$ cat src/rtl/fft_pkg.sv
// Shared types and constants for the 16-point radix-2 DIF CORDIC FFT.
// Holds frame geometry, the stage-4 angle ROM shape and the sequencer holding-register layout.
package fft_pkg;

    localparam int DATA_W    = 32;
    localparam int FRAME_LEN = 16;
    localparam int IDX_W     = $clog2(FRAME_LEN);
    localparam int ROM_DEPTH = FRAME_LEN / 2;
    localparam int ROM_AW    = $clog2(ROM_DEPTH);

    typedef struct packed {
        logic [DATA_W-1:0] re;
        logic [DATA_W-1:0] im;
    } cplx_t;

    typedef struct packed {
        logic              valid;
        cplx_t             smp;
        logic [IDX_W-1:0]  idx;
        logic [ROM_AW-1:0] addr;
        logic              rot;
        logic              last;
    } hold_t;

    // Lower half of the frame needs no rotation and shares entry 0 (angle 0).
    function automatic logic [ROM_AW-1:0] angle_addr(input logic [IDX_W-1:0] idx);
        return idx[IDX_W-1] ? idx[ROM_AW-1:0] : '0;
    endfunction

endpackage

$ cat src/rtl/rom_stage_4.sv
// Stage-4 angle ROM: entry k holds -k*pi/8 in Q16.16, one-cycle registered read.
// No handshake; the reader re-presents the address to hold the output stable.
module rom_stage_4
    import fft_pkg::*;
(
    input  logic              i_clk,
    input  logic [ROM_AW-1:0] i_addr,
    output logic [DATA_W-1:0] o_data
);

    logic [DATA_W-1:0] rd_val;

    always_comb begin
        rd_val = '0;
        case (i_addr)
            3'd0: rd_val = 32'h0000_0000;
            3'd1: rd_val = 32'hFFFF_9B78;
            3'd2: rd_val = 32'hFFFF_36F0;
            3'd3: rd_val = 32'hFFFE_D268;
            3'd4: rd_val = 32'hFFFE_6DE0;
            3'd5: rd_val = 32'hFFFE_0958;
            3'd6: rd_val = 32'hFFFD_A4D0;
            3'd7: rd_val = 32'hFFFD_4049;
            default: rd_val = '0;
        endcase
    end

    always_ff @(posedge i_clk) begin
        o_data <= rd_val;
    end

endmodule

$ cat src/rtl/twiddle_seq_stage_4.sv
// Stage-4 twiddle sequencer: pairs each sample with its ROM angle, 1-cycle latency.
// Single holding register; o_ready = !held || i_ready, ROM re-reads the held address during stalls.
module twiddle_seq_stage_4
    import fft_pkg::*;
(
    input  logic              i_clk,
    input  logic              i_rst_n,
    input  logic              i_valid,
    output logic              o_ready,
    input  logic [DATA_W-1:0] i_re,
    input  logic [DATA_W-1:0] i_im,
    input  logic              i_last,
    output logic              o_valid,
    input  logic              i_ready,
    output logic [DATA_W-1:0] o_re,
    output logic [DATA_W-1:0] o_im,
    output logic [DATA_W-1:0] o_angle,
    output logic              o_rot,
    output logic [IDX_W-1:0]  o_idx,
    output logic              o_last,
    output logic              o_sync_err
);

    logic [IDX_W-1:0]  cnt;
    hold_t             h;
    logic              in_acc;
    logic              cnt_is_end;
    logic              sync_err_q;
    logic [ROM_AW-1:0] rom_addr;

    assign o_ready    = !h.valid || i_ready;
    assign in_acc     = i_valid && o_ready;
    assign cnt_is_end = (cnt == IDX_W'(FRAME_LEN - 1));

    // The ROM is addressed with whatever H will hold after this edge, so its
    // registered output lines up with H; reset parks it on entry 0.
    always_comb begin
        rom_addr = h.addr;
        if (!i_rst_n) begin
            rom_addr = '0;
        end else if (in_acc) begin
            rom_addr = angle_addr(cnt);
        end
    end

    always_ff @(posedge i_clk) begin
        if (!i_rst_n) begin
            cnt        <= '0;
            h          <= '0;
            sync_err_q <= 1'b0;
        end else begin
            sync_err_q <= in_acc && (i_last != cnt_is_end);
            if (in_acc) begin
                h.valid  <= 1'b1;
                h.smp.re <= i_re;
                h.smp.im <= i_im;
                h.idx    <= cnt;
                h.addr   <= angle_addr(cnt);
                h.rot    <= cnt[IDX_W-1];
                h.last   <= cnt_is_end;
                // An early i_last restarts the frame; a missing one just wraps.
                cnt      <= (i_last && !cnt_is_end) ? '0 : cnt + IDX_W'(1);
            end else if (i_ready) begin
                h.valid  <= 1'b0;
            end
        end
    end

    rom_stage_4 u_rom (
        .i_clk  (i_clk),
        .i_addr (rom_addr),
        .o_data (o_angle)
    );

    assign o_valid    = h.valid;
    assign o_re       = h.smp.re;
    assign o_im       = h.smp.im;
    assign o_idx      = h.idx;
    assign o_rot      = h.rot;
    assign o_last     = h.last;
    assign o_sync_err = sync_err_q;

endmodule

$ cat config.mk
export PLATFORM = asap7
export DESIGN_NAME = twiddle_seq_stage_4
export DESIGN_NICKNAME = d
export VERILOG_FILES = /design/src/rtl/fft_pkg.sv /design/src/rtl/rom_stage_4.sv /design/src/rtl/twiddle_seq_stage_4.sv
export SDC_FILE = /design/constraint.sdc
export NUM_CORES = 1
export LEC_CHECK = 0
export BUFFER_PORTS_ARGS = -buffer_cell BUFx2_ASAP7_75t_R
export CORE_AREA = 1 1 14.1 14.3
export CORNER = BC
export DETAILED_ROUTE_END_ITERATION = 10
export DIE_AREA = 0 0 15.1 15.3
export HOLD_SLACK_MARGIN = 3.0
export PLACE_DENSITY_LB_ADDON = 0.3
export SETUP_SLACK_MARGIN = 2.0
export SLEW_MARGIN = 20
export SYNTH_ARGS = -nofsm -noshare
export SYNTH_HDL_FRONTEND = slang
export SYNTH_SLANG_ARGS = --single-unit
$ cat constraint.sdc
# times in ps, capacitances in fF
create_clock -name i_clk -period 160 [get_ports i_clk]
set_input_delay 8 -clock i_clk [delete_from_list [all_inputs] [get_ports i_clk]]
set_output_delay 8 -clock i_clk [all_outputs]
set_load 1 [all_outputs]
==> results.md, run 1 <==
* Height of the chip at 15.30 um
* Initial Util at 0.3464
* Final Max Tran Viols at 0
* CTS root buffer: BUFx4
* R2R setup slack at -8 ps
* Clock power share at 0.324
* Max_slew headroom at 0.8003
* Pre-Repair DR Iteration Count at 4
* Critical R2R Launch: o_valid$_SDFFE_PN0P_
* Maxcap violations at 0
* Synth cell count leaders: 110 x BUFx2, 92 x INVx1, 90 x DFFHQNx1
* Pre-CTS setup slack at -13.39 ps
* Via density at 5.730
* Initial DRC Count at 79
* Layout cell share with drive strength beyond 1 at 0.6751
* Global-route wire length before repair at 1955 um
* Logic pwr share at 0.205
* Compound-gate portion of the synthesized area at 0.1861
* PwrDens at 25700 mW/mm^2
* # DRC at 0
* CTS HTree Levels at 3
* Syn Inst Count at 489
* Die W at 15.10 um
* Layout area overhead at 30.86%
* Ys async rst share at 0
* Most frequently used flop master after synthesis: DFFHQNx1
* Filler Cells Inserted at 859
* RSZ-0062 raised after global routing: yes
* ANT cells at 0
* Remaining Overflow, GRT at 0
* XOR/XNOR Fraction of Synth Area at 0.008449
* Worst VDD drop at 0.005834 V
* I/O pin count at 174
* Largest family of logic cells by synthesized area: buffers and inverters
* Status: finished, violations left
* Num CTS Buffers at 9
* Util after Layout at 0.4533
* Latest clock arrival within the worst-skew pair at 49 ps
* Startpoint type of the worst setup path: flip-flop
* Pint at 1.482 mW
* R2R cell count at 6
* CTS sink count at 90
* FF-to-FF End: u_rom.o_data[0]$_SDFF_PN0_
* Final Cell Area at 76.78 sq um
* Synth unique cells at 31
* Port buffer count at 171
* DR WL/cell at 1.596 um
* Static Leakage at 49.64 nW
* Ranking of synthesized cells by area: DFFHQNx1 45%, OA211x2 14%, BUFx2 14%
* Top cell type's share of synthesized area at 0.4473
* Sw power at 0.4908 mW
* Final Hold Fails at 0
* Total power at 1.973 mW
* Cell Area, Synth at 58.67 sq um
* Core ar. at 169.4 sq um
* Final Skew at 3.145 ps
* Total negative setup slack at -188.7 ps
* Post-Route WL at 1229 um
* Vias in the first global route at 4473
* CP Max Fanout at 6
* Top-count cell post-synth: BUFx2
* GR Util All Layers at 0.06519
* Seq/Total Area, Yosys at 0.4473
* Clk buf depth at 2
* Worst EP required at 201 ps
* Syn. warnings at 3
* Nets at 738
* Critical path type: reg -> reg
* Clock slew at reported path FFs at 21 ps
* Site row count at 48
* Post-route ant nets at 0
* Crit path capture type: flip-flop
* Hold WC Path Type: in -> reg
* Critical path startpoint: o_valid$_SDFFE_PN0P_
* Fmax at 5.936 GHz
* Post-synth top area cell: DFFHQNx1
* Worst setup margin at -8.454 ps
* Period utilization at 1.053
* RePlAce Congestion at 0.5345
* Die Area at 231.0 sq um
* # setup viols final at 51
* DP Wirelength at 894 um
* DR vias at 4412
* Syn avg cell area at 0.1200 sq um
* Register share of total power at 0.471
* Post-synthesis simple-gate area fraction at 0.1449
* Failing checks: setup timing
* Setup crit end: u_rom.o_data[0]$_SDFF_PN0_
* Placement Cell Area at 68.28 sq um
* Adder-cell share of the synthesized area at 0
* CTS tree: done
* Worst Path Arrival at 210 ps
* Sw Share at 0.2487
* FF+latch count, synth at 90
* Worst-margin pin slew at 63.92 ps
* Post-layout min period at 168.5 ps
* Largest net degree at the start of global routing at 74
==> worst min-delay path by stage <==
| stage | startpoint | to | slack (ps) | cells after the start |
|---|---|---|---|---|
| global placement | i_valid | o_valid$_SDFFE_PN0P_ | 28 | 3 |
| floorplan | i_valid | o_valid$_SDFFE_PN0P_ | 10 | 2 |
| global route | i_im[19] | o_im[19]$_SDFFE_PN0P_ | 3 | 4 |
| CTS | i_im[24] | o_im[24]$_SDFFE_PN0P_ | 3 | 4 |
| detailed placement | i_valid | o_valid$_SDFFE_PN0P_ | 28 | 3 |
| finish | i_im[19] | o_im[19]$_SDFFE_PN0P_ | 6 | 4 |
==> power by group through the flow <==
stage	clock network (mW)	logic, mW	registers (mW)
2_1_floorplan	0	0.280	0.961
4_1_cts	0.653	0.402	0.930
5_1_grt	0.674	0.426	0.932
3_3_place_gp	0	0.356	0.962
3_5_place_dp	0	0.358	0.962
6_report	0.639	0.404	0.930
==> kinds of logic (layout without fill, tap and decap cells) <==
logic type      count (synthesis)  in the layout
compound gates                 95             95
other cells                     1              2
flops                          90             90
xor+xnor                        3              3
simple gates                   94             94
buf+inv                       206            390
==> per-layer routing <==
layer | wire length [um] | vias to the layer above | global-route usage
M5 | 88 | 0 | 0.03553
M2 | 457 | 2230 | 0.1302
M1 | - | 1815 | -
M4 | 141 | 90 | 0.03079
M7 | 0 | - | 0
M3 | 542 | 277 | 0.1245
M6 | 0 | 0 | 0
==> what timing repair did <==
item	CTS	global route
setup buffers	2	1
hold buffers	74	6
resized for setup	2	5
hold endpoints to repair	70	6
gates cloned	0	0
pin swaps	5	6
endpoints found under the setup margin	39	90
==> cells in the final DEF (no fill, tap or decap), types with 2 or more instances in the layout <==
master,n
BUFx2,250
INVx1,91
DFFHQNx1,88
OA211x2,70
OR2x2,66
BUFx3,24
BUFx4,9
OA21x2,7
AO21x1,7
AOI21x1,4
AND2x2,4
OR4x1,4
OR3x1,4
NAND2x1,4
AND3x1,4
BUFx6f,4
OAI21x1,2
AND4x1,2
INVx3,2
INVx6,2
AOI211x1,2
XNOR2x2,2
TIELOx1,2
BUFx12,2
BUFx4f,2
DFFHQNx2,2
==> worst max-delay path: stages, from the launching register on <==
cell and delay [ps]:
DFFHQNx1 46, BUFx3 18, OA21x2 21, OR3x1 27, AND2x4 21, INVx6 7
AND3x2 20
==> sequential cells by signal, summed over array words and instances, names as in the netlist <==
| signal | cells |
|---|---|
| o_last | 1 |
| o_im | 32 |
| cnt | 4 |
| h | 3 |
| o_re | 32 |
| o_valid | 1 |
| o_sync_err | 1 |
| u_rom.o_data | 12 |
| o_idx | 4 |
==> cell type report <==
type | count | area [sq um] | area share
Tie cell | 2 | 0.08748 | 0.001139
Clock buffer | 13 | 1.939 | 0.02526
Clock inverter | 3 | 0.2916 | 0.003798
Tap cell | 96 | 2.799 | 0.03646
Sequential cell | 90 | 26.27 | 0.3422
Inverter | 94 | 4.228 | 0.05507
Timing Repair Buffer | 280 | 21.23 | 0.2765
Multi-Input combinational cell | 192 | 19.93 | 0.2596
==> stage by stage <==
step | hold WS (ps) | instances
after floorplan | 9.725 | 490
after global placement | 28.10 | 671
after detailed placement | 28.37 | 671
after CTS | 3.052 | 763
after global routing | 3.013 | 770
final | 5.573 | 770
(Power assumes the default switching activity.)
==> inputs of run 2 (changes only) <==
--- a/config.mk
+++ b/config.mk
@@ -5,11 +5,11 @@
 export SDC_FILE = /design/constraint.sdc
 export NUM_CORES = 1
 export LEC_CHECK = 0
-export BUFFER_PORTS_ARGS = -buffer_cell BUFx2_ASAP7_75t_R
 export CORE_AREA = 1 1 14.1 14.3
 export CORNER = BC
 export DETAILED_ROUTE_END_ITERATION = 10
 export DIE_AREA = 0 0 15.1 15.3
+export DONT_BUFFER_PORTS = 1
 export HOLD_SLACK_MARGIN = 3.0
 export PLACE_DENSITY_LB_ADDON = 0.3
 export SETUP_SLACK_MARGIN = 2.0
==> run 2 against run 1 <==
Against the previous run: the flow still finishes with violations (setup timing); wire length up 4.1%; sequential cell count did not move; worst setup slack worse by 0.38 ps; combinational power down 5.7%; non-clock buffer count decreased by 52; fmax shrank 0.22%; register-to-register slack about the same; die area unchanged; design area fell by 4.5%; hold slack improved by 0.55 ps; utilization is 2.0 points lower; power down 8.7%.
==> results.md, run 2 (same netlist as run 1, synthesis figures left out) <==
* Fmax at 5.923 GHz
* Clk buf depth at 2
* Placed cells at 498
* Hold WC Path Type: in -> reg
* Pre-Repair DR Iteration Count at 3
* Site row count at 48
* Worst Path Arrival at 210 ps
* Worst-path cell chain: BUFx3 -> OA21x2 -> OR3x1 -> AND2x4 -> INVx6 -> AND3x2
* CTS tree: done
* Initial DRC Count at 72
* Worst setup margin at -8.831 ps
* DR vias at 4251
* Sw Share at 0.2735
* Vias in the first global route at 3720
* Worst-margin pin slew at 176.6 ps
* Startpoint type of the worst setup path: flip-flop
* DP Wirelength at 804.7 um
* # DRC at 0
* Num CTS Buffers at 9
* Hold endpoint: o_re[29]$_SDFFE_PN0P_
* Commonest non-fill, non-tap cells in the layout: 196 x BUFx2, 92 x INVx1, 88 x DFFHQNx1
* Critical path type: reg -> reg
* Pint at 1.308 mW
* CTS HTree Levels at 3
* Maxcap violations at 0
* Core ar. at 169.4 sq um
* RePlAce Congestion at 0.5204
* Post-route ant nets at 0
* PwrDens at 24560 mW/mm^2
* Period utilization at 1.055
* Via density at 5.921
* DR WL/cell at 1.781 um
* I/O pin count at 174
* Final Hold Fails at 0
* Max_slew headroom at 0.4482
* # setup viols final at 30
* Hold_sp: i_re[29]
* R2R setup slack at -9 ps
* Die W at 15.10 um
* Die Area at 231.0 sq um
* Height of the chip at 15.30 um
* Final Skew at 3.373 ps
* Global-route wire length before repair at 1760 um
* Worst EP required at 201 ps
* R2R cell count at 6
* Largest net degree at the start of global routing at 75
* Initial Util at 0.3464
* Final std cells w/o fill at 718
* Post-layout min period at 168.8 ps
* CP Max Fanout at 6
* GR Util All Layers at 0.06065
* Critical path's slowest cell: DFFHQNx1
* Worst VDD drop at 0.005622 V
* CTS root buffer: BUFx4
* Status: finished, violations left
* Clock slew at reported path FFs at 22 ps
* Crit path capture type: flip-flop
* Sw power at 0.4927 mW
* M2 Wirelength at 454 um
* Final Max Tran Viols at 0
* Remaining Overflow, GRT at 0
* Total power at 1.801 mW
* RSZ-0062 raised after global routing: yes
* Clock power share at 0.272
* Commonest non-fill, non-tap cell in the layout: BUFx2
* FF-to-FF End: u_rom.o_data[0]$_SDFF_PN0_
* DR WL M3 at 585 um
* Static Leakage at 46.83 nW
* Failing checks: setup timing
* Number of stages on the worst hold path at 4
* WL M4 at 140 um
* Crit path largest cell delay at 46 ps
* Nets at 686
* Logic pwr share at 0.212
* Critical path startpoint: o_valid$_SDFFE_PN0P_
* Layout area overhead at 25.00%
* Port buffer count at 0
* Layout cell share with drive strength beyond 1 at 0.6479
* CTS sink count at 90
* ANT cells at 0
* Latest clock arrival within the worst-skew pair at 49 ps
* Critical R2R Launch: o_valid$_SDFFE_PN0P_
* Register share of total power at 0.516
* Post-Route WL at 1279 um
* Util after Layout at 0.4330
[run 2: worst max-delay path by stage]
stage	endpoint	depth (start not counted)
global placement	cnt[2]$_SDFFE_PN0P_	5
floorplan	u_rom.o_data[0]$_SDFF_PN0_	5
global route	u_rom.o_data[0]$_SDFF_PN0_	6
detailed placement	cnt[2]$_SDFFE_PN0P_	5
finish	u_rom.o_data[0]$_SDFF_PN0_	6
CTS	cnt[2]$_SDFFE_PN0P_	5
[run 2: worst max-delay path: cells and delay by family (launching register included)]
| family | cells | cell delay (ps) |
|---|---|---|
| simple gates | 3 | 67 |
| buf+inv | 2 | 25 |
| compound gates | 1 | 22 |
| flops | 1 | 46 |
[run 2: area by class of cell]
class	count	area, sq um
tap	96	2.799
sequential	90	26.27
fill	728	96.02
clock inverter	5	0.6853
inverter	94	4.214
tie	2	0.08748
timing repair buffer	228	18.23
clock buffer	11	1.064
multi-input combinational	192	19.99
[run 2: per-layer routing]
| layer | global-route usage | vias up | part of all wire |
|---|---|---|---|
| M1 | - | 1710 | - |
| M6 | 0 | 0 | 0 |
| M2 | 0.1258 | 2137 | 0.35 |
| M7 | 0 | - | 0 |
| M5 | 0.03481 | 0 | 0.078 |
| M3 | 0.1114 | 306 | 0.46 |
| M4 | 0.02754 | 98 | 0.11 |
[run 2: per-stage QoR]
| step | area (sq um) | hold WS [ps] | setup WS, ps | setup TNS (ps) |
|---|---|---|---|---|
| after floorplan | 58.98 | 9.725 | -8.133 | -27.81 |
| after global placement | 55.70 | 10.67 | -8.516 | -36.96 |
| after detailed placement | 55.70 | 10.80 | -10.65 | -103.0 |
| after CTS | 65.17 | -40.63 | -6.530 | -34.07 |
| after global routing | 73.34 | 2.868 | -12.15 | -328.9 |
| final | 73.34 | 6.119 | -8.831 | -94.87 |
[run 2: timing repair]
action | CTS | global route
hold buffers | 104 | 91
resized for setup | 2 | 16
endpoints found under the hold margin | 86 | 63
setup buffers | 1 | 6
pin swaps | 7 | 17
gates cloned | 0 | 2
setup endpoints to repair | 55 | 81
[run 2: power groups by stage]
| stage | Clock (mW) | Sequential (mW) | Combinational (mW) |
|---|---|---|---|
| after global placement | 0 | 0.962 | 0.239 |
| after global routing | 0.529 | 0.932 | 0.400 |
| after CTS | 0.500 | 0.930 | 0.312 |
| after floorplan | 0 | 0.961 | 0.280 |
| after detailed placement | 0 | 0.962 | 0.240 |
| final | 0.490 | 0.930 | 0.381 |
==> inputs of run 3 (changes only) <==
--- a/config.mk
+++ b/config.mk
@@ -10,8 +10,9 @@
 export DETAILED_ROUTE_END_ITERATION = 10
 export DIE_AREA = 0 0 15.1 15.3
 export DONT_BUFFER_PORTS = 1
-export HOLD_SLACK_MARGIN = 3.0
+export HOLD_SLACK_MARGIN = 12.0
 export PLACE_DENSITY_LB_ADDON = 0.3
+export RECOVER_POWER = 50
 export SETUP_SLACK_MARGIN = 2.0
 export SLEW_MARGIN = 20
 export SYNTH_ARGS = -nofsm -noshare
==> run 3 against run 2 <==
Against the previous run: the flow still finishes with violations (setup timing); sequential share of layout area fell by 1.0 points; sequential cell count did not move; critical path depth fell by 1; combinational power rose by 5%; worst setup slack got worse by 0.53 ps; design area rose by 3.0%; non-clock buffer count rose by 22; die area did not move; clock power barely moved; register-to-register slack barely moved; fmax fell by 0.31%; via count rose by 2.4%; critical path type unchanged.
==> results.md, run 3 (same netlist as run 1, synthesis figures left out) <==
* CTS HTree Levels at 3
* Initial Util at 0.3464
* Worst-path cell chain: BUFx3 -> OA21x2 -> AO21x1 -> OR3x2 -> AO22x2
* Placement Cell Area at 55.70 sq um
* Worst Path Arrival at 218 ps
* R2R cell count at 5
* Commonest non-fill, non-tap cell in the layout: BUFx2
* Site row count at 48
* CTS root buffer: BUFx4
* Post-layout min period at 169.4 ps
* DR vias at 4351
* Total negative setup slack at -105.7 ps
* Worst VDD drop at 0.005671 V
* Total power at 1.820 mW
* CP Max Fanout at 5
* DP Wirelength at 804.7 um
* Fmax at 5.905 GHz
* CTS sink count at 90
* CP delay by family, top: compound AO/OA/AOI/OAI gates
* Startpoint type of the worst setup path: flip-flop
* Post-Route WL at 1318 um
* Die Area at 231.0 sq um
* Period utilization at 1.058
* Clock slew at reported path FFs at 22 ps
* Maxcap violations at 0
* Commonest non-fill, non-tap cells in the layout: 213 x BUFx2, 92 x INVx1, 88 x DFFHQNx1
* Global-route wire length before repair at 1793 um
* Failing checks: setup timing
* Largest net degree at the start of global routing at 75
* Layout area overhead at 28.73%
* Max_slew headroom at 0.6348
* Worst EP required at 208 ps
* Layout cell share with drive strength beyond 1 at 0.6615
* Clk buf depth at 2
* Placed cells at 498
* DR WL/cell at 1.781 um
* Final std cells w/o fill at 740
* Hold_ws at 16.95 ps
* R2R setup slack at -9 ps
* WP buf/inv at 1
* Filler Cells Inserted at 746
* Hold endpoint: o_im[3]$_SDFFE_PN0P_
* WL M4 at 148 um
* Pre-CTS setup slack at -10.65 ps
* RePlAce Congestion at 0.5204
* Pre-Repair DR Iteration Count at 4
* Util after Layout at 0.4459
* Final Max Tran Viols at 0
* PwrDens at 24090 mW/mm^2
* RSZ-0062 raised after global routing: yes
* FF-to-FF End: u_rom.o_data[14]$_DFF_P_
* Nets at 708
* Num CTS Buffers at 9
* Port buffer count at 0
* Die W at 15.10 um
* Crit path largest cell delay at 45 ps
* Via density at 5.880
* Height of the chip at 15.30 um
* M2 Wirelength at 463 um
* Final Skew at 3.629 ps
* Critical path startpoint: o_valid$_SDFFE_PN0P_
* I/O pin count at 174
* Vias in the first global route at 3726
* Crit path capture type: flip-flop
* Worst setup margin at -9.359 ps
* Status: finished, violations left
* # DRC at 0
* Static Leakage at 48.59 nW
* Latest clock arrival within the worst-skew pair at 49 ps
* Post-route ant nets at 0
* Number of stages on the worst hold path at 5
* Remaining Overflow, GRT at 0
* Hold_sp: i_im[3]
* Final Cell Area at 75.52 sq um
* # setup viols final at 29
* Initial DRC Count at 89
* Core ar. at 169.4 sq um
* Hold WC Path Type: in -> reg
* GR Util All Layers at 0.06189
* DR WL M3 at 619 um
* Worst-margin pin slew at 116.9 ps
* CTS tree: done
* Critical path's slowest cell: DFFHQNx1
* Critical path type: reg -> reg
* Final Hold Fails at 0
* ANT cells at 0
* Critical R2R Launch: o_valid$_SDFFE_PN0P_
## run 3: cell types whose count changed in the layout (fill, tap and decap cells not counted)
| cell | previous run | this run |
|---|---|---|
| BUFx4 | 9 | 10 |
| BUFx12f | 3 | 4 |
| NOR2x2 | 0 | 1 |
| OR2x2 | 66 | 65 |
| OR2x6 | 0 | 1 |
| NOR2x1 | 1 | 0 |
| BUFx2 | 196 | 213 |
| BUFx6f | 8 | 11 |
## run 3: layer usage
| metal | global-route usage | share of wire | vias up |
|---|---|---|---|
| M1 | - | - | 1754 |
| M6 | 0 | 0 | 0 |
| M2 | 0.1275 | 0.35 | 2175 |
| M7 | 0 | 0 | - |
| M4 | 0.02634 | 0.11 | 98 |
| M5 | 0.03390 | 0.066 | 0 |
| M3 | 0.1170 | 0.47 | 324 |
## run 3: area by class of cell
class                           instances  area (sq um)  share of cell area
Sequential cell                        90         26.27              0.3479
Timing Repair Buffer                  250         20.27              0.2683
Multi-Input combinational cell        192         20.14              0.2666
Inverter                               94         4.214             0.05579
Tap cell                               96         2.799             0.03707
Clock buffer                           11         1.064             0.01409
Clock inverter                          5        0.6853            0.009073
Tie cell                                2       0.08748            0.001158
## run 3: repair_timing
item	in CTS	in global routing
pin swaps	7	9
gates cloned	0	4
setup buffers	1	8
setup endpoints to repair	55	81
gates resized for setup	2	26
hold endpoints to repair	90	54
hold buffers	105	108
## run 3: worst max path at each step
stage                            endpoint  slack [ps]  cells after the start
2_1_floorplan  u_rom.o_data[0]$_SDFF_PN0_          -8                      5
3_3_place_gp          cnt[2]$_SDFFE_PN0P_          -9                      5
3_5_place_dp          cnt[2]$_SDFFE_PN0P_         -11                      5
4_1_cts               cnt[2]$_SDFFE_PN0P_          -7                      5
5_1_grt          u_rom.o_data[11]$_DFF_P_         -13                      6
6_report         u_rom.o_data[14]$_DFF_P_          -9                      5
## run 3: tightest hold or removal path, stage by stage
cell,delay [ps]
BUFx2,10
BUFx2,12
BUFx2,12
OR2x2,15
OA211x2,23
## run 3: power breakdown
part | total (mW) | leakage (nW) | internal, mW | switching (mW)
Combinational | 0.399 | 32.9 | 0.235 | 0.164
Clock | 0.491 | 1.13 | 0.175 | 0.316
Sequential | 0.930 | 14.6 | 0.911 | 0.0185
